--- src/rtl/trp_pkg.sv ---
`default_nettype none
// ============================================================================
// Module   : trp_pkg
// Brief    : Mode and FSM state encodings shared by the transpose/reduce unit.
// Revision : 1.0 - initial release
// ============================================================================
package trp_pkg;

  typedef enum logic [1:0] {
    TRP_ADD       = 2'b00,
    TRP_MAX       = 2'b01,
    TRP_MIN       = 2'b10,
    TRP_TRANSPOSE = 2'b11
  } trp_mode_e;

  typedef enum logic [1:0] {
    IDLE  = 2'b00,
    LOAD  = 2'b01,
    DRAIN = 2'b10
  } trp_state_e;

endpackage
`default_nettype wire

--- src/rtl/trp_reduce_acc.sv ---
`default_nettype none
// ============================================================================
// Module   : trp_reduce_acc
// Brief    : Combinational fold of accumulator and new element (add/max/min).
//            TRP_SIGNED_EN selects signed compare and saturating add.
// Revision : 1.0 - initial release
// ============================================================================
module trp_reduce_acc
  import trp_pkg::*;
#(
  parameter int DATA_WIDTH = 8
) (
  input  trp_mode_e              mode,
  input  logic [DATA_WIDTH-1:0]  acc,
  input  logic [DATA_WIDTH-1:0]  elem,
  output logic [DATA_WIDTH-1:0]  res
);

  logic [DATA_WIDTH-1:0] sum_res;
  logic                  elem_gt;
  logic                  elem_lt;

`ifdef TRP_SIGNED_EN
  localparam logic [DATA_WIDTH-1:0] SAT_MAX = {1'b0, {(DATA_WIDTH-1){1'b1}}};
  localparam logic [DATA_WIDTH-1:0] SAT_MIN = {1'b1, {(DATA_WIDTH-1){1'b0}}};

  logic [DATA_WIDTH:0] sum_ext;

  // One extra sign bit: overflow shows up as the top two bits disagreeing.
  always_comb begin
    sum_ext = {acc[DATA_WIDTH-1], acc} + {elem[DATA_WIDTH-1], elem};
    if (sum_ext[DATA_WIDTH] != sum_ext[DATA_WIDTH-1]) begin
      sum_res = sum_ext[DATA_WIDTH] ? SAT_MIN : SAT_MAX;
    end else begin
      sum_res = sum_ext[DATA_WIDTH-1:0];
    end
    elem_gt = $signed(elem) > $signed(acc);
    elem_lt = $signed(elem) < $signed(acc);
  end
`else
  always_comb begin
    sum_res = acc + elem;
    elem_gt = elem > acc;
    elem_lt = elem < acc;
  end
`endif

  // Strict compares so ties keep the existing accumulator value.
  always_comb begin
    res = acc;
    case (mode)
      TRP_ADD: res = sum_res;
      TRP_MAX: if (elem_gt) res = elem;
      TRP_MIN: if (elem_lt) res = elem;
      default: res = acc;
    endcase
  end

endmodule
`default_nettype wire

--- src/rtl/trp_unit_nxn.sv ---
`default_nettype none
// ============================================================================
// Module   : trp_unit_nxn
// Brief    : N x N tile transpose or N-element add/max/min reduction with
//            valid/ready handshakes and synchronous abort.
//            Optional macro TRP_SIGNED_EN: signed compare, saturating add.
// Revision : 1.0 - initial release
// ============================================================================
module trp_unit_nxn
  import trp_pkg::*;
#(
  parameter  int DATA_WIDTH = 8,
  parameter  int N          = 4,
  localparam int CNT_W      = $clog2(N*N)
) (
  input  logic                  clk,
  input  logic                  resetn,
  input  logic                  en,
  input  logic [DATA_WIDTH-1:0] a,
  input  logic [1:0]            mode,
  output logic                  in_ready,
  input  logic                  abort,
  input  logic                  read,
  output logic                  valid,
  output logic [DATA_WIDTH-1:0] out,
  output logic                  busy
);

  localparam int RC_W = $clog2(N);

  trp_state_e            state_q, state_d;
  trp_mode_e             mode_q, mode_d;
  logic [CNT_W-1:0]      cnt_q, cnt_d;
  logic [RC_W-1:0]       row_q, row_d;
  logic [RC_W-1:0]       col_q, col_d;
  logic [DATA_WIDTH-1:0] acc_q, acc_d;
  logic                  valid_q, valid_d;
  logic [DATA_WIDTH-1:0] out_q, out_d;

  logic [DATA_WIDTH-1:0] tile_q [N*N];
  logic                  tile_we;
  logic [CNT_W-1:0]      tile_waddr;

  logic                  accept;
  logic                  is_trp;
  logic                  load_last;
  logic                  xfer;
  logic                  drain_last;
  logic [RC_W-1:0]       next_row;
  logic [RC_W-1:0]       next_col;
  logic [CNT_W-1:0]      rd_idx;
  logic [DATA_WIDTH-1:0] acc_next;

  trp_reduce_acc #(
    .DATA_WIDTH (DATA_WIDTH)
  ) u_reduce_acc (
    .mode (mode_q),
    .acc  (acc_q),
    .elem (a),
    .res  (acc_next)
  );

  always_comb begin
    accept     = en && in_ready;
    is_trp     = (mode_q == TRP_TRANSPOSE);
    load_last  = (state_q == LOAD) && accept &&
                 (is_trp ? (cnt_q == CNT_W'(N*N-1)) : (cnt_q == CNT_W'(N-1)));
    xfer       = (state_q == DRAIN) && read && valid_q;
    drain_last = is_trp ? ((row_q == RC_W'(N-1)) && (col_q == RC_W'(N-1))) : 1'b1;
    // Drain walks column-major: row is the fast index.
    next_row   = (row_q == RC_W'(N-1)) ? '0 : row_q + 1'b1;
    next_col   = (row_q == RC_W'(N-1)) ? col_q + 1'b1 : col_q;
    rd_idx     = CNT_W'(int'(next_row) * N + int'(next_col));
    tile_we    = accept && !abort;
    tile_waddr = (state_q == IDLE) ? '0 : cnt_q;
  end

  always_ff @(posedge clk or negedge resetn) begin
    if (!resetn) begin
      state_q <= IDLE;
    end else begin
      state_q <= state_d;
    end
  end

  always_comb begin
    state_d = state_q;
    if (abort) begin
      state_d = IDLE;
    end else begin
      case (state_q)
        IDLE:    if (accept) state_d = LOAD;
        LOAD:    if (load_last) state_d = DRAIN;
        DRAIN:   if (xfer && drain_last) state_d = IDLE;
        default: state_d = IDLE;
      endcase
    end
  end

  always_comb begin
    in_ready = (state_q != DRAIN);
    busy     = (state_q != IDLE);
    valid    = valid_q;
    out      = out_q;
  end

  always_comb begin
    mode_d  = mode_q;
    cnt_d   = cnt_q;
    row_d   = row_q;
    col_d   = col_q;
    acc_d   = acc_q;
    valid_d = valid_q;
    out_d   = out_q;
    if (abort) begin
      cnt_d   = '0;
      row_d   = '0;
      col_d   = '0;
      acc_d   = '0;
      valid_d = 1'b0;
      out_d   = '0;
    end else begin
      case (state_q)
        IDLE: begin
          if (accept) begin
            mode_d = trp_mode_e'(mode);
            acc_d  = a;
            cnt_d  = CNT_W'(1);
          end
        end
        LOAD: begin
          if (accept) begin
            acc_d = acc_next;
            if (load_last) begin
              cnt_d   = '0;
              valid_d = 1'b1;
              out_d   = is_trp ? tile_q[0] : acc_next;
            end else begin
              cnt_d = cnt_q + 1'b1;
            end
          end
        end
        DRAIN: begin
          if (xfer) begin
            if (drain_last) begin
              row_d   = '0;
              col_d   = '0;
              acc_d   = '0;
              valid_d = 1'b0;
              out_d   = '0;
            end else begin
              row_d = next_row;
              col_d = next_col;
              out_d = tile_q[rd_idx];
            end
          end
        end
        default: begin
          valid_d = 1'b0;
          out_d   = '0;
        end
      endcase
    end
  end

  always_ff @(posedge clk or negedge resetn) begin
    if (!resetn) begin
      mode_q  <= TRP_ADD;
      cnt_q   <= '0;
      row_q   <= '0;
      col_q   <= '0;
      acc_q   <= '0;
      valid_q <= 1'b0;
      out_q   <= '0;
    end else begin
      mode_q  <= mode_d;
      cnt_q   <= cnt_d;
      row_q   <= row_d;
      col_q   <= col_d;
      acc_q   <= acc_d;
      valid_q <= valid_d;
      out_q   <= out_d;
    end
  end

  // Tile storage carries no reset; it is always fully rewritten before a drain.
  always_ff @(posedge clk) begin
    if (tile_we) begin
      tile_q[tile_waddr] <= a;
    end
  end

endmodule
`default_nettype wire

--- config.mk ---
export PLATFORM = asap7
export DESIGN_NAME = trp_unit_nxn
export DESIGN_NICKNAME = d
export VERILOG_FILES = /design/src/rtl/trp_pkg.sv /design/src/rtl/trp_reduce_acc.sv /design/src/rtl/trp_unit_nxn.sv
export SDC_FILE = /design/constraint.sdc
export NUM_CORES = 1
export LEC_CHECK = 0
export ABC_AREA = 1
export BUFFER_PORTS_ARGS = -buffer_cell BUFx2_ASAP7_75t_R
export CORE_UTILIZATION = 57
export CORNER = WC
export DETAILED_ROUTE_END_ITERATION = 12
export PLACE_DENSITY_LB_ADDON = 0.15
export SLEW_MARGIN = 10
export SYNTH_ARGS = -nofsm -noshare
export SYNTH_HDL_FRONTEND = slang
export SYNTH_SLANG_ARGS = --single-unit
--- constraint.sdc ---
# times in ps, capacitances in fF
create_clock -name clk -period 630 [get_ports clk]
set_input_delay 63 -clock clk [delete_from_list [all_inputs] [get_ports clk]]
set_output_delay 63 -clock clk [all_outputs]
set_load 0.5 [all_outputs]
--- asap7_excerpts/config.mk ---
# Excerpt of asap7/config.mk
# A value set with ?= is a default, which the design's own settings replace.
export DONT_USE_CELLS          = *x1p*_ASAP7* *xp*_ASAP7*
export DONT_USE_CELLS          += SDF* ICG*
export MIN_ROUTING_LAYER       ?= M2
export MIN_CLK_ROUTING_LAYER   ?= M4
export MAX_ROUTING_LAYER       ?= M7
--- asap7_excerpts/tech.lef ---
# Excerpt of asap7/lef/asap7_tech_1x_201209.lef
LAYER M2
  TYPE ROUTING ;
  DIRECTION HORIZONTAL ;
  WIDTH 0.018 ;
  PITCH 0.045 0.036 ;
END M2
LAYER M3
  TYPE ROUTING ;
  DIRECTION VERTICAL ;
  PITCH 0.036 ;
  WIDTH 0.018 ;
END M3
LAYER M4
  TYPE ROUTING ;
  DIRECTION HORIZONTAL ;
  PITCH 0.048 ;
  WIDTH 0.024 ;
END M4
LAYER M5
  TYPE ROUTING ;
  DIRECTION VERTICAL ;
  PITCH 0.048 ;
  WIDTH 0.024 ;
END M5
LAYER M6
  TYPE ROUTING ;
  DIRECTION HORIZONTAL ;
  PITCH 0.064 ;
  WIDTH 0.032 ;
END M6
LAYER M7
  TYPE ROUTING ;
  DIRECTION VERTICAL ;
  PITCH 0.064 ;
  WIDTH 0.032 ;
  TYPE ROUTING ;
  DIRECTION VERTICAL ;
END M7
# Excerpt of asap7/lef/asap7sc7p5t_28_R_1x_220121a.lef
SITE asap7sc7p5t
  CLASS CORE ;
  SIZE 0.054 BY 0.270 ;
END asap7sc7p5t
--- asap7_excerpts/setRC.tcl ---
# Excerpt of asap7/setRC.tcl
# Resistance in kohm and capacitance in fF, per um of wire. Final timing uses extracted values instead.
set_layer_rc -layer M2 -resistance 4.62311E-02 -capacitance 1.84542E-01
set_layer_rc -layer M3 -resistance 3.63251E-02 -capacitance 1.53955E-01
set_layer_rc -layer M4 -resistance 2.03083E-02 -capacitance 1.89434E-01
set_layer_rc -layer M5 -resistance 1.93005E-02 -capacitance 1.71593E-01
set_layer_rc -layer M6 -resistance 1.18619E-02 -capacitance 1.76146E-01
set_layer_rc -layer M7 -resistance 1.25311E-02 -capacitance 1.47030E-01
set_wire_rc -signal -resistance 3.23151E-02 -capacitance 1.73323E-01
set_wire_rc -clock -resistance 5.13971E-02 -capacitance 1.44549E-01
--- asap7_excerpts/cells.lib ---
/* Excerpt of the cell library that the flow read, with its values unchanged. Cells: for some kinds
   of gate, the type with the most instances after synthesis of the first run. It also covers part
   of the worst setup path after synthesis of the first run. Some of that path's arcs have their
   delay table, with only the index points near the path's slews and loads. Where several tables fit
   an arc's edges, the slowest sets its delay; tables that set no delay on this path are left out.
   The other tables are samples, cut to their first index points. All files have the units and
   conditions of the first. Everything else is left out. */
/* asap7/lib/NLDM/asap7sc7p5t_AO_RVT_SS_nldm_211120.lib.gz */
library (asap7sc7p5t_AO_RVT_SS_nldm_211120) {
  delay_model : table_lookup;
  capacitive_load_unit (1,ff);
  leakage_power_unit : "1pW";
  time_unit : "1ps";
  voltage_unit : "1V";
  input_threshold_pct_fall : 50;
  input_threshold_pct_rise : 50;
  nom_temperature : 100;
  nom_voltage : 0.63;
  output_threshold_pct_fall : 50;
  output_threshold_pct_rise : 50;
  slew_lower_threshold_pct_fall : 10;
  slew_lower_threshold_pct_rise : 10;
  slew_upper_threshold_pct_fall : 90;
  slew_upper_threshold_pct_rise : 90;
  operating_conditions (PVT_0P63V_100C) {
    process : 1;
    temperature : 100;
    voltage : 0.63;
  }
  lu_table_template (delay_template_7x7_x1) {
    variable_1 : input_net_transition;
    variable_2 : total_output_net_capacitance;
  }
  power_lut_template (power_template_7x7_x1) {
    variable_1 : input_transition_time;
    variable_2 : total_output_net_capacitance;
  }
  cell (AO21x1_ASAP7_75t_R) {
    area : 0.08748;
    leakage_power () {
      value : 1595.57;
    }
    pin (Y) {
      direction : output;
      function : "(A1 * A2) + (B)";
      internal_power () {
        related_pin : "B";
        when : "(!A1 * !A2)";
        rise_power (power_template_7x7_x1) {
          index_1 ("5, 10, 20");
          index_2 ("0.72, 1.44");
          values ( \
            "0.0825674, 0.085276", \
            "0.0801757, 0.0829891", \
            "0.0757783, 0.0782676" \
          );
        }
      }
    }
    pin (A1) {
      direction : input;
      capacitance : 0.514506;
      rise_capacitance : 0.514506;
      fall_capacitance : 0.50706;
    }
    pin (A2) {
      direction : input;
      capacitance : 0.528252;
      rise_capacitance : 0.528014;
      fall_capacitance : 0.528252;
    }
    pin (B) {
      direction : input;
      capacitance : 0.529141;
      rise_capacitance : 0.525341;
      fall_capacitance : 0.529141;
    }
  }
  cell (AOI22x1_ASAP7_75t_R) {
    area : 0.1458;
    pin (Y) {
      direction : output;
      function : "(!A1 * !B1) + (!A1 * !B2) + (!A2 * !B1) + (!A2 * !B2)";
      timing () {
        related_pin : "B1";
        timing_sense : negative_unate;
        timing_type : combinational;
        when : "(!A1 * !A2 * B2)";
        cell_fall (delay_template_7x7_x1) {
          index_1 ("40, 80, 160");
          index_2 ("0.72, 1.44, 2.88");
          values ( \
            "20.9803, 24.7628, 31.6455", \
            "27.2258, 32.1011, 40.182", \
            "36.2821, 42.5535, 53.2312" \
          );
        }
      }
    }
    pin (A1) {
      direction : input;
      capacitance : 0.987656;
      rise_capacitance : 0.987656;
      fall_capacitance : 0.974567;
    }
    pin (A2) {
      direction : input;
      capacitance : 1.12209;
      rise_capacitance : 1.12209;
      fall_capacitance : 1.12164;
    }
    pin (B1) {
      direction : input;
      capacitance : 0.901128;
      rise_capacitance : 0.901128;
      fall_capacitance : 0.89825;
    }
    pin (B2) {
      direction : input;
      capacitance : 1.03835;
      rise_capacitance : 1.02874;
      fall_capacitance : 1.03835;
    }
  }
}
/* asap7/lib/NLDM/asap7sc7p5t_INVBUF_RVT_SS_nldm_220122.lib.gz */
library (asap7sc7p5t_INVBUF_RVT_SS_nldm_211120) {
  lu_table_template (delay_template_7x7_x1) {
    variable_1 : input_net_transition;
    variable_2 : total_output_net_capacitance;
  }
  cell (BUFx2_ASAP7_75t_R) {
    area : 0.0729;
    pin (Y) {
      direction : output;
      function : "A";
      timing () {
        related_pin : "A";
        timing_sense : positive_unate;
        timing_type : combinational;
        cell_fall (delay_template_7x7_x1) {
          index_1 ("10, 20, 40, 80");
          index_2 ("5.76, 11.52, 23.04");
          values ( \
            "41.8852, 56.3616, 84.4575", \
            "45.5072, 60.0092, 88.1342", \
            "52.5143, 66.8659, 94.9252", \
            "64.2226, 78.8034, 106.827" \
          );
        }
      }
    }
    pin (A) {
      direction : input;
      capacitance : 0.5065;
      rise_capacitance : 0.5065;
      fall_capacitance : 0.506375;
    }
  }
  cell (INVx1_ASAP7_75t_R) {
    area : 0.04374;
    leakage_power () {
      value : 707.158;
    }
    pin (Y) {
      direction : output;
      function : "!A";
    }
    pin (A) {
      direction : input;
      capacitance : 0.578766;
      rise_capacitance : 0.578766;
      fall_capacitance : 0.578112;
    }
  }
  cell (INVx2_ASAP7_75t_R) {
    area : 0.05832;
    pin (Y) {
      direction : output;
      function : "!A";
      timing () {
        related_pin : "A";
        timing_sense : negative_unate;
        timing_type : combinational;
        cell_fall (delay_template_7x7_x1) {
          index_1 ("20, 40, 80");
          index_2 ("2.88, 5.76, 11.52");
          values ( \
            "16.7959, 23.8112, 37.7325", \
            "22.8326, 31.5101, 45.5291", \
            "31.2309, 43.3065, 60.842" \
          );
        }
      }
    }
    pin (A) {
      direction : input;
      capacitance : 1.10936;
      rise_capacitance : 1.10936;
      fall_capacitance : 1.10765;
    }
  }
}
/* asap7/lib/NLDM/asap7sc7p5t_OA_RVT_SS_nldm_211120.lib.gz */
library (asap7sc7p5t_OA_RVT_SS_nldm_211120) {
  lu_table_template (delay_template_7x7_x1) {
    variable_1 : input_net_transition;
    variable_2 : total_output_net_capacitance;
  }
  cell (OAI22x1_ASAP7_75t_R) {
    area : 0.1458;
    pin (Y) {
      direction : output;
      function : "(!A1 * !A2) + (!B1 * !B2)";
      timing () {
        related_pin : "B1";
        timing_sense : negative_unate;
        timing_type : combinational;
        when : "(A1 * A2 * !B2)";
        cell_rise (delay_template_7x7_x1) {
          index_1 ("20, 40");
          index_2 ("0.72, 1.44");
          values ( \
            "21.4183, 26.0464", \
            "25.8588, 31.0012" \
          );
        }
      }
    }
    pin (A1) {
      direction : input;
      capacitance : 0.986373;
      rise_capacitance : 0.978498;
      fall_capacitance : 0.986373;
    }
    pin (A2) {
      direction : input;
      capacitance : 1.12479;
      rise_capacitance : 1.12479;
      fall_capacitance : 1.12278;
    }
    pin (B1) {
      direction : input;
      capacitance : 0.900174;
      rise_capacitance : 0.900174;
      fall_capacitance : 0.897666;
    }
    pin (B2) {
      direction : input;
      capacitance : 1.03847;
      rise_capacitance : 1.03847;
      fall_capacitance : 1.02743;
    }
  }
}
/* asap7/lib/NLDM/asap7sc7p5t_SIMPLE_RVT_SS_nldm_211120.lib.gz */
library (asap7sc7p5t_SIMPLE_RVT_SS_nldm_211120) {
  lu_table_template (delay_template_7x7_x1) {
    variable_1 : input_net_transition;
    variable_2 : total_output_net_capacitance;
  }
  power_lut_template (power_template_7x7_x1) {
    variable_1 : input_transition_time;
    variable_2 : total_output_net_capacitance;
  }
  cell (MAJx2_ASAP7_75t_R) {
    area : 0.13122;
    pin (Y) {
      direction : output;
      function : "(A * B) + (A * C) + (B * C)";
      timing () {
        related_pin : "C";
        timing_sense : positive_unate;
        timing_type : combinational;
        when : "(!A * B)";
        cell_fall (delay_template_7x7_x1) {
          index_1 ("10, 20, 40, 80");
          index_2 ("1.44, 2.88");
          values ( \
            "42.5983, 48.054", \
            "45.5792, 51.0205", \
            "50.9122, 56.3438", \
            "59.708, 65.3224" \
          );
        }
      }
    }
    pin (A) {
      direction : input;
      capacitance : 0.55588;
      rise_capacitance : 0.555594;
      fall_capacitance : 0.55588;
    }
    pin (B) {
      direction : input;
      capacitance : 1.04623;
      rise_capacitance : 1.03783;
      fall_capacitance : 1.04623;
    }
    pin (C) {
      direction : input;
      capacitance : 0.882621;
      rise_capacitance : 0.882621;
      fall_capacitance : 0.880914;
    }
  }
  cell (NAND2x1_ASAP7_75t_R) {
    area : 0.08748;
    leakage_power () {
      value : 1019.9;
    }
    pin (Y) {
      direction : output;
      function : "(!A) + (!B)";
    }
    pin (A) {
      direction : input;
      capacitance : 0.924899;
      rise_capacitance : 0.924899;
      fall_capacitance : 0.89242;
    }
    pin (B) {
      direction : input;
      capacitance : 0.924444;
      rise_capacitance : 0.924352;
      fall_capacitance : 0.924444;
    }
  }
  cell (NOR2x1_ASAP7_75t_R) {
    area : 0.08748;
    leakage_power () {
      value : 1352.53;
    }
    pin (Y) {
      direction : output;
      function : "(!A * !B)";
      timing () {
        related_pin : "B";
        timing_sense : negative_unate;
        timing_type : combinational;
        cell_rise (delay_template_7x7_x1) {
          index_1 ("40, 80");
          index_2 ("0.72, 1.44");
          values ( \
            "20.4932, 26.8619", \
            "25.4163, 33.7926" \
          );
        }
      }
      internal_power () {
        related_pin : "B";
        rise_power (power_template_7x7_x1) {
          index_1 ("5, 10, 20");
          index_2 ("0.72, 1.44");
          values ( \
            "0.179063, 0.181669", \
            "0.174262, 0.177388", \
            "0.170389, 0.172932" \
          );
        }
      }
    }
    pin (A) {
      direction : input;
      capacitance : 0.940205;
      rise_capacitance : 0.913092;
      fall_capacitance : 0.940205;
    }
    pin (B) {
      direction : input;
      capacitance : 0.955654;
      rise_capacitance : 0.955654;
      fall_capacitance : 0.953931;
    }
  }
  cell (XOR2x2_ASAP7_75t_R) {
    area : 0.16038;
    pin (Y) {
      direction : output;
      function : "(A * !B) + (!A * B)";
      timing () {
        related_pin : "A";
        timing_sense : positive_unate;
        timing_type : combinational;
        when : "!B";
        cell_fall (delay_template_7x7_x1) {
          index_1 ("10, 20, 40");
          index_2 ("1.44, 2.88");
          values ( \
            "41.1186, 46.6898", \
            "43.9556, 49.5256", \
            "50.4115, 55.9178" \
          );
        }
      }
    }
    pin (A) {
      direction : input;
      capacitance : 0.847255;
      rise_capacitance : 0.783507;
      fall_capacitance : 0.847255;
    }
    pin (B) {
      direction : input;
      capacitance : 0.901156;
      rise_capacitance : 0.901156;
      fall_capacitance : 0.893152;
    }
  }
}
### Cells and area after synthesis of the first run, for the excerpt's cell types

Cells by type
* NOR2x1: count 185, area 16.184 um^2
* AO21x1: count 181, area 15.834 um^2
* NAND2x1: count 143, area 12.510 um^2
* INVx1: count 134, area 5.861 um^2
* BUFx2: count 24, area 1.750 um^2
* XOR2x2: count 9, area 1.443 um^2
* INVx2: count 6, area 0.350 um^2
* MAJx2: count 5, area 0.656 um^2
* AOI22x1: count 1, area 0.146 um^2
* OAI22x1: count 1, area 0.146 um^2
* types not in the excerpt (25): count 444, area 80.715 um^2
* total: count 1133, area 135.594 um^2

### Slew, load and delay along the worst setup path after synthesis of the first run

Ideal clock, no wire load.

* path type: input-to-reg
* arrival at the input port: 63.0 ps

Arcs
* BUFx3: timing arc A to Y, edge in and out rise to rise, slew at the input 0.0 ps, load 6.46 fF, arc delay 31.8 ps
* INVx2: timing arc A to Y, edge in and out rise to fall, slew at the input 36.6 ps, load 4.20 fF, arc delay 25.7 ps
* BUFx2: timing arc A to Y, edge in and out fall to fall, slew at the input 28.3 ps, load 9.42 fF, arc delay 57.6 ps
* NOR2x1: timing arc B to Y, edge in and out fall to rise, slew at the input 53.1 ps, load 1.39 fF, arc delay 28.7 ps
* FAx1: timing arc CI to CON, edge in and out rise to fall, slew at the input 37.0 ps, load 1.46 fF, arc delay 37.4 ps
* MAJx2: timing arc C to Y, edge in and out fall to fall, slew at the input 53.3 ps, load 0.56 fF, arc delay 50.5 ps
* MAJx2: timing arc A to Y, edge in and out fall to fall, slew at the input 14.8 ps, load 1.40 fF, arc delay 41.7 ps
* FAx1: timing arc CI to CON, edge in and out fall to rise, slew at the input 18.9 ps, load 0.58 fF, arc delay 29.8 ps
* INVx1: timing arc A to Y, edge in and out rise to fall, slew at the input 57.8 ps, load 2.28 fF, arc delay 33.2 ps
* MAJx2: timing arc C to Y, edge in and out fall to fall, slew at the input 35.9 ps, load 0.56 fF, arc delay 46.5 ps
* MAJx2: timing arc A to Y, edge in and out fall to fall, slew at the input 15.2 ps, load 0.85 fF, arc delay 39.7 ps
* XOR2x2: timing arc A to Y, edge in and out fall to fall, slew at the input 16.1 ps, load 0.87 fF, arc delay 40.7 ps
* OAI21x1: timing arc A2 to Y, edge in and out fall to rise, slew at the input 16.0 ps, load 1.79 fF, arc delay 24.7 ps
* AOI22x1: timing arc B1 to Y, edge in and out rise to fall, slew at the input 45.2 ps, load 0.90 fF, arc delay 22.8 ps
* OAI22x1: timing arc B1 to Y, edge in and out fall to rise, slew at the input 33.5 ps, load 0.53 fF, arc delay 23.1 ps

* arrival: 596.7 ps
* data required time: 587.7 ps
* slack: -9.0 ps

==> results of run 1 <==
## power breakdown
part | total, W | switching (W) | internal [W] | leakage, nW
clock | 0.000209 | 0.000104 | 0.000105 | 99.6
sequential | 0.000283 | 0.0000199 | 0.000262 | 431
combinational | 0.000232 | 0.000137 | 0.0000933 | 1190
total | 0.000724 | 0.000261 | 0.000461 | 1720
## registers in the layout, indices dropped and copies added (netlist names)
| register | flops |
|---|---|
| tile_q | 128 |
| out | 8 |
| mode_q | 2 |
| col_q | 2 |
| state_q | 2 |
| cnt_q | 4 |
| acc_q | 8 |
| valid | 1 |
| row_q | 2 |
## critical path: cells and delay by family, from the launching register on
family | cells | cell delay [ps]
fa+ha+maj | 5 | 223
flops | 1 | 94
buf+inv | 2 | 84
compound gates | 3 | 65
xor+xnor | 1 | 51
simple gates | 2 | 49
## how the worst min path moves through the flow
stage / startpoint / end / slack [ps] / depth (start not counted)
3_3_place_gp: tile_q[1][7] / tile_q[1][7] / 97 / 2
6_report: resetn / acc_q[0] / 0.7 / 2
4_1_cts: resetn / acc_q[0] / 2 / 2
5_1_grt: resetn / acc_q[2] / 4 / 2
2_1_floorplan: resetn / acc_q[0] / 35 / 0
3_5_place_dp: tile_q[9][7] / tile_q[9][7] / 97 / 2
## metal layers
layer	wire length [µm]	vias to the layer above	GRT usage [%]
M7	0	-	0
M6	0	0	0
M5	29	0	1.66
M4	259	35	1.90
M3	1370	519	23.3
M2	1130	5162	28.8
M1	-	3649	-
## metrics by stage
step / utilization (%) / worst slack (ps) / std cells / total power (W) / hold WS, ps
6_report: 62.7 / 23.6 / 1303 / 0.000724 / 0.713
5_1_grt: 62.7 / 1.11 / 1303 / 0.000746 / 4.00
4_1_cts: 62.7 / 24.2 / 1303 / 0.000724 / 1.98
3_5_place_dp: 59.7 / 31.5 / 1263 / 0.000520 / 97.0
3_3_place_gp: 59.7 / 30.9 / 1263 / 0.000519 / 97.3
2_1_floorplan: - / 3.96 / 1161 / 0.000489 / 34.8
## cells in the mapped netlist, types with 2 or more instances
library cell	number
BUFx6f	3
INVx1	134
XNOR2x2	5
AND3x1	13
OR3x1	4
OR2x2	4
AND2x4	6
DFFASRHQNx1	29
MAJx2	5
AOI21x1	96
OAI21x1	51
AND2x2	22
INVx3	2
BUFx3	35
FAx1	4
NOR2x1	185
BUFx2	24
DFFHQNx1	128
INVx2	6
AO22x1	3
XOR2x2	9
NOR2x2	4
NAND2x2	7
AO21x1	181
NAND3x1	8
OA211x2	2
OA21x2	13
NAND2x1	143
## kinds of logic after synthesis
logic type	share of synthesized area (%)
adders and majority gates	1.09
and+or+nand+nor	26.8
xor gates and xnor gates	1.66
AOI/OAI and AO/OA	26.2
DFF	35.6
buffers and inverters	8.62
other	0.0323
## final cells by class
cell class                      count  area, µm²  share of cell area, %
Sequential cell                   157       48.3                   33.1
Clock buffer                       18       3.57                   2.45
Multi-Input combinational cell    770       75.5                   51.8
Clock inverter                     14       2.78                   1.91
Tie cell                           29       1.27                  0.869
Timing Repair Buffer               60       4.74                   3.25
Inverter                          143       6.44                   4.42
Tap cell                          112       3.27                   2.24
==> qor.csv, run 1 <==
stage;metric;value;unit
sta;final hold vios;0;
sta;worst rel slew slack;28.5;%
worst_setup_path;Setup crit start;acc_q[1];
detailed_routing;Final ANT Viol Nets;0;
detailed_routing;DRT iter0 DRCs;257;
clock_tree;Clock Tree Root;BUFx4;
flow_run;Max-cap violations;0;
worst_setup_path;critical path fanouts, max;3;
worst_setup_path;critical path startpoint category;flip-flop;
worst_setup_path;worst path cell trace;INVx1 > FAx1 > MAJx2 > MAJx2 > FAx1 > INVx1 > FAx1 > XOR2x2 > NOR2x1 > AOI21x1 > NAND3x1 > AOI21x1 > OAI21x1;
worst_setup_path;worst reg2reg path endpoint;acc_q[6];
sta;fmax;1650;MHz
detailed_routing;via count;9365;
place;PortBufs;25;
sta;period utilization;96.3;%
layout;Net count, final;1197;
floorplanning;IO Count;26;
synthesis;cells after synthesis;1133;
clock_tree;Clock Latency Late Sink;128;ps
layout;antenna cells;0;
place;area post-placement;139;µm²
clock_tree;# resized after CTS;0;
pwr;pwr/cell area;4960;mW/mm²
layout;area grow syn2layout;7.62;%
clock_tree;Worst-path clk slew;27;ps
layout;share of layout cells above drive strength 1;15.1;%
detailed_routing;final WL;2790;µm
synthesis;Post-Syn Area;136;µm²
worst_hold_path;Hold Crit Class;in -> async;
worst_setup_path;Slowest-stage cell, CP;DFFASRHQNx1;
layout;most common cell after layout, fill and taps aside;NOR2x1;
worst_setup_path;Worst EP arrival;694;ps
grt;first-pass GRT wire length;4380;µm
sta;skew final;10.1;ps
sta;Pins Over Slew Limit;0;
sta;Final setup viols;0;
grt;largest net degree at the start of global routing;46;
grt;grt ovf;0;
synthesis;async set-or-reset flop fraction in the synthesized netlist;18.5;%
worst_setup_path;crit path capture type;flip-flop;
clock_tree;hold_buf cts;8;
synthesis;Yosys top cell area share;27.5;%
synthesis;top cells by area, synth;DFFHQNx1 28%, NOR2x1 12%, AO21x1 12%;
worst_setup_path;reg2reg path depth;13;
worst_setup_path;RR Startpoint;acc_q[1];
layout;most frequent cells in the layout;185 x NOR2x1, 181 x AO21x1, 143 x NAND2x1, 134 x INVx1, 128 x DFFHQNx1;
grt;vias in the first global route;8259;
run_status;status;finished, final reports clean;
synthesis;Unique masters post-synth;35;
worst_setup_path;Worst EP required;717;ps
sta;Fin Setup TNS;0;ps
grt;gr usage total;11.5;%
worst_setup_path;Critical Path Most Common Cell;FAx1;
clock_tree;clk buf depth;2;
worst_setup_path;critical path's largest stage delay;94;ps
detailed_routing;Avg Vias per Cell;7.19;
synthesis;post-synthesis sequential area ratio;35.6;%
layout;fill count;1319;
clock_tree;TritonCTS buffer count;17;
synthesis;Yosys Warn Count;1;
clock_tree;Post-CTS Setup Inserts;0;
detailed_routing;drt drc;0;
worst_setup_path;Crit Path Class;reg -> reg;
layout;post-route cell area;146;µm²
detailed_routing;drt wl/cell;2.14;µm
synthesis;Syn Area/Cell;0.120;µm²
synthesis;FF+latch count, synth;157;
clock_tree;CTS tree;built;
place;Detailed Place HPWL;2000;µm
pwr;Max VDD drop;1.74;mV
synthesis;top_reg_cell synth;DFFHQNx1;
sta;unrepaired setup endpoints after global routing;false;
detailed_routing;TritonRoute pass-1 iters;4;
worst_setup_path;R2R setup slack;24;ps
floorplanning;Core Rows;56;
place;RD Place Congestion;0.580;
floorplanning;total die area;304;µm²
pwr;leakage;1720;nW
floorplanning;Die Wd;17.4;µm
worst_setup_path;Critical Path End;acc_q[6];
sta;Tightest Pin Transition;229;ps
sta;fin crit period;606;ps
floorplanning;core area;233;µm²
clock_tree;Clock Sinks;157;
floorplanning;Die H;17.4;µm
floorplanning;Initial Util;58.3;%
clock_tree;H-tree Lvls;4;
synthesis;leading area contributor after synthesis;DFFHQNx1;
No activity file was read; power rests on OpenSTA's default activity.
==> inputs of run 2 (changes only) <==
BUFFER_PORTS_ARGS = not set   (was -buffer_cell BUFx2_ASAP7_75t_R)
CORE_UTILIZATION = 58   (was 57)
DONT_BUFFER_PORTS = 1   (was not set)
GPL_ROUTABILITY_DRIVEN = 0   (was not set)
REMOVE_ABC_BUFFERS = 1   (was not set)
==> run 2 against run 1 <==
Critical endpoint is now out[6]. Combinational power about the same. Sequential power about the same. Routed wire length decreased by 1.0%. Count of clock-buffer cells in the layout increased by 1. Global-route usage decreased by 0.060 points. Largest cell class unchanged. Via count decreased by 1.1%. Die area decreased by 1.5%. Sequential share of layout area decreased by 0.25 points.
==> qor.csv, run 2 (same netlist as run 1, synthesis figures left out) <==
stage;metric;value;unit
sta;Fin Hold WS;5.12;ps
place;Detailed Place HPWL;1940;µm
worst_setup_path;R2R setup slack;24;ps
floorplanning;Initial Util;58.9;%
sta;unrepaired setup endpoints after global routing;false;
flow_run;Max-cap violations;0;
sta;Tightest Pin Transition;231;ps
sta;period utilization;96.2;%
grt;grt ovf;0;
sta;Final setup viols;0;
detailed_routing;Avg Vias per Cell;7.06;
pwr;Switching Power;0.000258;W
worst_setup_path;reg2reg path depth;13;
floorplanning;core area;230;µm²
worst_setup_path;Worst EP required;718;ps
worst_hold_path;Worst Hold Path EP;state_q[1];
place;PortBufs;0;
grt;largest net degree at the start of global routing;30;
sta;Pins Over Slew Limit;0;
detailed_routing;via count;9261;
sta;skew final;10.0;ps
worst_hold_path;Hold Path Origin;abort;
detailed_routing;DRT iter0 DRCs;193;
worst_setup_path;Crit Path Class;reg -> reg;
worst_setup_path;critical path startpoint category;flip-flop;
clock_tree;Clock Latency Late Sink;128;ps
floorplanning;Die Wd;17.3;µm
pwr;sequential power share;38.0;%
clock_tree;clk buf depth;2;
run_status;status;finished, final reports clean;
pwr;Int Pwr;0.000480;W
sta;final hold vios;0;
pwr;leakage;1760;nW
layout;most frequent cells in the layout;185 x NOR2x1, 181 x AO21x1, 143 x NAND2x1, 134 x INVx1, 128 x DFFHQNx1;
worst_setup_path;critical path's largest stage delay;97;ps
sta;fmax;1650;MHz
pwr;overall power;0.000740;W
worst_hold_path;Hold Crit Class;in -> reg;
worst_setup_path;worst path cell trace;INVx1 > FAx1 > MAJx2 > MAJx2 > FAx1 > INVx1 > FAx1 > XOR2x2 > NOR2x1 > AOI21x1 > NAND3x1 > AOI21x1 > OAI21x1;
layout;most common cell after layout, fill and taps aside;NOR2x1;
detailed_routing;drt wl/cell;2.10;µm
pwr;combinational share of power;31.3;%
detailed_routing;drt drc;0;
layout;share of layout cells above drive strength 1;15.7;%
pwr;Clock power frac;30.7;%
grt;gr usage total;11.4;%
layout;area grow syn2layout;8.43;%
clock_tree;Clock Tree Root;BUFx4;
clock_tree;CTS tree;built;
floorplanning;Die H;17.3;µm
layout;Net count, final;1205;
clock_tree;H-tree Lvls;4;
floorplanning;IO Count;26;
clock_tree;Clock Sinks;157;
worst_setup_path;Worst EP arrival;694;ps
grt;first-pass GRT wire length;4330;µm
pwr;pwr/cell area;5030;mW/mm²
pwr;switch share;34.9;%
detailed_routing;Final ANT Viol Nets;0;
worst_setup_path;Slowest-stage cell, CP;DFFASRHQNx1;
floorplanning;Core Rows;56;
clock_tree;Worst-path clk slew;29;ps
worst_setup_path;worst reg2reg path endpoint;out[6];
worst_setup_path;Critical Path Most Common Cell;FAx1;
clock_tree;# resized after CTS;0;
worst_hold_path;Hold Crit Depth;3;
floorplanning;total die area;299;µm²
clock_tree;TritonCTS buffer count;17;
detailed_routing;TritonRoute pass-1 iters;4;
worst_setup_path;RR Startpoint;acc_q[1];
worst_setup_path;crit path capture type;flip-flop;
layout;Largest register FFs;128;
pwr;Max VDD drop;1.77;mV
layout;antenna cells;0;
grt;vias in the first global route;8178;
sta;worst rel slew slack;27.9;%
layout;Reg with most FFs;tile_q;
worst_setup_path;critical path fanouts, max;3;
sta;fin crit period;606;ps
detailed_routing;final WL;2760;µm
-- run 2: worst max-delay path, delay by kind of cell, from the launching register on --
family / cells / cell delay [ps]
adder cells (fa/ha/maj): 5 / 221
flip-flops: 1 / 97
buffers and inverters: 2 / 80
AO/OA/AOI/OAI: 3 / 67
XOR/XNOR: 1 / 53
AND/OR/NAND/NOR: 2 / 47
-- run 2: metal layers --
metal / part of all wire [%] / GRT usage (%) / routed length, µm
M2: 40 / 28.7 / 1110
M3: 47 / 22.3 / 1300
M4: 11 / 2.70 / 309
M5: 1.5 / 1.98 / 42
M6: 0 / 0 / 0
M7: 0 / 0 / 0
-- run 2: power groups by stage --
stage                     combinational, W  clock [W]  sequential, W
final                             0.000231   0.000227       0.000281
after global routing              0.000243   0.000236       0.000282
after CTS                         0.000231   0.000229       0.000281
after detailed placement          0.000222          0       0.000288
after global placement            0.000221          0       0.000288
after floorplan                   0.000188          0       0.000292
-- run 2: area by class of cell --
type	instances	area [µm²]
Tie cell	29	1.27
Inverter	143	6.44
Fill cell	1259	83.2
Clock buffer	19	4.24
Tap cell	112	3.27
Timing Repair Buffer	68	5.51
Clock inverter	13	2.43
Multi-Input combinational cell	770	75.5
Sequential cell	157	48.3
-- run 2: how the worst max path moves through the flow --
stage,start,to,slack (ps),cells after the start
after CTS,acc_q[1],acc_q[6],27,13
after global routing,acc_q[1],out[6],0.4,13
final,acc_q[1],out[6],24,13
after detailed placement,acc_q[1],out[6],32,13
after global placement,acc_q[1],acc_q[6],41,13
after floorplan,row_q[0],out[0],-260,11
-- run 2: stage by stage --
step / setup WS (ps) / setup TNS (ps) / std cells / area, µm² / util (%)
after global routing: 0.369 / 0 / 1311 / 147 / 63.9
final: 23.9 / 0 / 1311 / 147 / 63.9
after global placement: 40.8 / 0 / 1240 / 138 / 59.7
after CTS: 27.1 / 0 / 1310 / 147 / 63.8
after detailed placement: 32.2 / 0 / 1240 / 138 / 59.7
after floorplan: -260 / -2050 / 1099 / 132 / -
-- run 2: repair_timing --
| item | CTS | global route |
|---|---|---|
| hold buffers | 38 | 1 |
| setup endpoints to repair | 0 | 0 |
| hold endpoints to repair | 105 | 2 |
| setup buffers | 0 | 0 |
==> inputs of run 3 (changes only) <==
ABC_AREA = not set   (was 1)
==> run 3 against run 2 <==
The run now ends with negative setup slack unresolved. Die area down 2.7%. Largest cell class unchanged. Design area is 1.6% lower. Synthesized cell count decreased by 8.8%. Total power is 1.6% higher. Maximum frequency decreased by 6.5%. Cell count is 5.5% lower. Area after synthesis down 3.1%. Sequential share of layout area is 0.53 points higher. Hold slack gained 0.49 ps.
==> qor.csv, run 3 <==
stage;metric;value;unit
run_status;status;finished with violations;
run_status;failing checks;negative setup slack;
clock_tree;Worst-path clk slew;29;ps
sta;Pins Over Slew Limit;0;
detailed_routing;Avg Vias per Cell;7.95;
floorplanning;Core Rows;55;
layout;FF+latch area;48.3;µm²
layout;share of layout cells above drive strength 1;29.2;%
worst_setup_path;critical path startpoint category;flip-flop;
grt;gr usage total;12.5;%
layout;area grow syn2layout;10.1;%
synthesis;FF+latch count, synth;157;
synthesis;Compound-Gate Fraction of Synth Area;26.3;%
synthesis;Post-Syn Area;131;µm²
layout;Reg with most FFs;tile_q;
worst_setup_path;Setup crit start;acc_q[0];
synthesis;top post-synthesis cells by count;139 x AO21x1, 128 x DFFHQNx1, 125 x NOR2x1;
synthesis;Syn Area/Cell;0.127;µm²
pwr;leakage;1750;nW
worst_setup_path;worst path cell trace;INVx1 > AND2x2 > FAx1 > MAJx2 > MAJx2 > FAx1 > INVx1 > MAJx2 > AO211x2 > OA211x2 > OA33x2 > AO32x1 > AO22x1;
detailed_routing;TritonRoute pass-1 iters;4;
worst_setup_path;worst reg2reg path endpoint;acc_q[7];
clock_tree;clk buf depth;2;
layout;most common cell after layout, fill and taps aside;AO21x1;
sta;period utilization;103;%
sta;Fin Hold WS;5.61;ps
synthesis;top_reg_cell synth;DFFHQNx1;
layout;footprint of the multi-input gates;73.8;µm²
synthesis;top cells by area, synth;DFFHQNx1 28%, AO21x1 9.3%, DFFASRHQNx1 8.4%;
worst_setup_path;Slowest-stage cell, CP;DFFASRHQNx1;
sta;fmax;1540;MHz
layout;antenna cells;0;
clock_tree;Clock Latency Late Sink;130;ps
worst_setup_path;crit path capture type;flip-flop;
pwr;pwr/cell area;5190;mW/mm²
clock_tree;Clock Sinks;157;
layout;Largest register FFs;128;
worst_setup_path;critical path's largest stage delay;95;ps
synthesis;Unique masters post-synth;44;
detailed_routing;final WL;2950;µm
layout;Net count, final;1135;
grt;largest net degree at the start of global routing;28;
detailed_routing;drt drc;0;
grt;grt ovf;0;
synthesis;post-synthesis sequential area ratio;36.8;%
worst_setup_path;Critical Path End;acc_q[7];
worst_setup_path;Critical Path Most Common Cell;MAJx2;
layout;Final Core Density;64.9;%
grt;vias in the first global route;8590;
detailed_routing;M2 Routed Length;1130;µm
synthesis;simple-gate portion of the synthesized area;27.6;%
sta;skew final;12.2;ps
pwr;overall power;0.000752;W
sta;unrepaired setup endpoints after global routing;true;
detailed_routing;WL M4;337;µm
synthesis;async set-or-reset flop fraction in the synthesized netlist;18.5;%
flow_run;Max-cap violations;0;
worst_setup_path;critical path fanouts, max;2;
floorplanning;IO Count;26;
sta;final hold vios;0;
worst_setup_path;Crit Path Class;reg -> reg;
synthesis;Yosys Warn Count;1;
synthesis;leading area contributor after synthesis;DFFHQNx1;
detailed_routing;via count;9846;
floorplanning;Die Wd;17.1;µm
grt;first-pass GRT wire length;4530;µm
worst_setup_path;Worst EP required;749;ps
sta;fin crit period;648;ps
place;PortBufs;0;
floorplanning;Die H;17.1;µm
synthesis;Adder-Cell Fraction of Synth Area;1.02;%
pwr;Max VDD drop;2.35;mV
worst_setup_path;reg2reg path depth;13;
sta;worst rel slew slack;22.8;%
sta;PnR worst setup slack;-18.4;ps
layout;fill count;1218;
synthesis;cells after synthesis;1033;
floorplanning;Initial Util;58.9;%
worst_setup_path;Worst EP arrival;768;ps
worst_hold_path;Hold Crit Class;in -> reg;
sta;Final setup viols;3;
detailed_routing;drt wl/cell;2.38;µm
synthesis;largest family of logic cells by synthesized area;simple AND/OR/NAND/NOR gates;
worst_setup_path;R2R setup slack;-18;ps
worst_hold_path;Hold Crit Depth;3;
synthesis;XOR/XNOR Fraction of Synth Area;1.24;%
detailed_routing;M3 Wirelength;1440;µm
clock_tree;CTS tree;built;
clock_tree;TritonCTS buffer count;17;
synthesis;Yosys top cell area share;28.4;%
clock_tree;Clock Tree Root;BUFx4;
clock_tree;H-tree Lvls;4;
layout;most frequent cells in the layout;138 x AO21x1, 128 x DFFHQNx1, 125 x NOR2x1, 113 x BUFx2, 97 x NAND2x1;
detailed_routing;DRT iter0 DRCs;165;
worst_setup_path;RR Startpoint;acc_q[0];
floorplanning;total die area;291;µm²
detailed_routing;Final ANT Viol Nets;0;
sta;Tightest Pin Transition;247;ps
place;Setup WS pre-CTS;-24.8;ps
floorplanning;core area;223;µm²
place;Detailed Place HPWL;1910;µm
synthesis;most common cell in the synthesized netlist;AO21x1;
[run 3: cell count changes in the layout (fill, tap and decap cells not counted), sizes merged, moves of 11 or more]
| cell | previous run | this run |
|---|---|---|
| OA21 | 13 | 48 |
| AOI21 | 96 | 14 |
| AND3 | 13 | 72 |
| OR2 | 4 | 18 |
| OR3 | 4 | 34 |
| OAI21 | 51 | 13 |
| NAND2 | 150 | 97 |
| OR5 | 0 | 11 |
| BUF | 87 | 136 |
| INV | 151 | 66 |
| OA211 | 2 | 47 |
| AO21 | 181 | 139 |
| NOR2 | 189 | 127 |
[run 3: kinds of logic after synthesis]
| family | after synthesis |
|---|---|
| simple gates | 402 |
| compound gates | 315 |
| other cells | 1 |
| xor+xnor | 10 |
| buf+inv | 140 |
| fa+ha+maj | 8 |
| flops | 157 |
[run 3: area by class of cell]
cell class	instances	share of cell area [%]
tie	29	0.877
clock inverter	12	1.80
sequential	157	33.4
multi-input combinational	735	51.0
inverter	60	1.83
timing repair buffer	116	6.05
tap	110	2.22
clock buffer	20	2.82
[run 3: timing repair]
item,in CTS,in global routing
setup endpoints to repair,2,7
endpoints found under the hold margin,176,3
setup buffers,3,1
hold buffers,70,1
pin swaps,3,1
resized for setup,0,1
[run 3: how the worst min path moves through the flow]
stage	start	end	slack (ps)
final	a[0]	out[0]	6
after global routing	a[2]	tile_q[10][2]	4
after CTS	a[7]	tile_q[15][7]	1
after detailed placement	resetn	acc_q[0]	35
after global placement	resetn	acc_q[0]	35
after floorplan	resetn	acc_q[0]	35
[run 3: worst max-delay path: cells and delay by family, from the launching register on]
kind	cells	cell delay (ps)
buffers and inverters	2	54
AOI/OAI and AO/OA	5	238
and+or+nand+nor	1	37
adders and majority gates	5	214
DFF	1	95
[run 3: layer usage]
metal / GRT usage, % / vias up / share of wire, %
M7: 0 / - / 0
M1: - / 3713 / -
M2: 31.3 / 5452 / 38
M4: 2.34 / 41 / 11
M5: 2.19 / 0 / 1.4
M6: 0 / 0 / 0
M3: 25.0 / 640 / 49
[run 3: power breakdown]
group          internal (W)  switching (W)  total, W
clock network      0.000118       0.000104  0.000222
registers          0.000270      0.0000289  0.000300
logic              0.000119       0.000109  0.000230
[run 3: metrics by stage]
step           cell area (µm²)  instances  setup TNS (ps)
6_report                   145       1239           -31.4
5_1_grt                    145       1239            -125
4_1_cts                    145       1237           -27.5
3_5_place_dp               133       1132           -36.3
3_3_place_gp               133       1132           -25.1
2_1_floorplan              126        981            -886
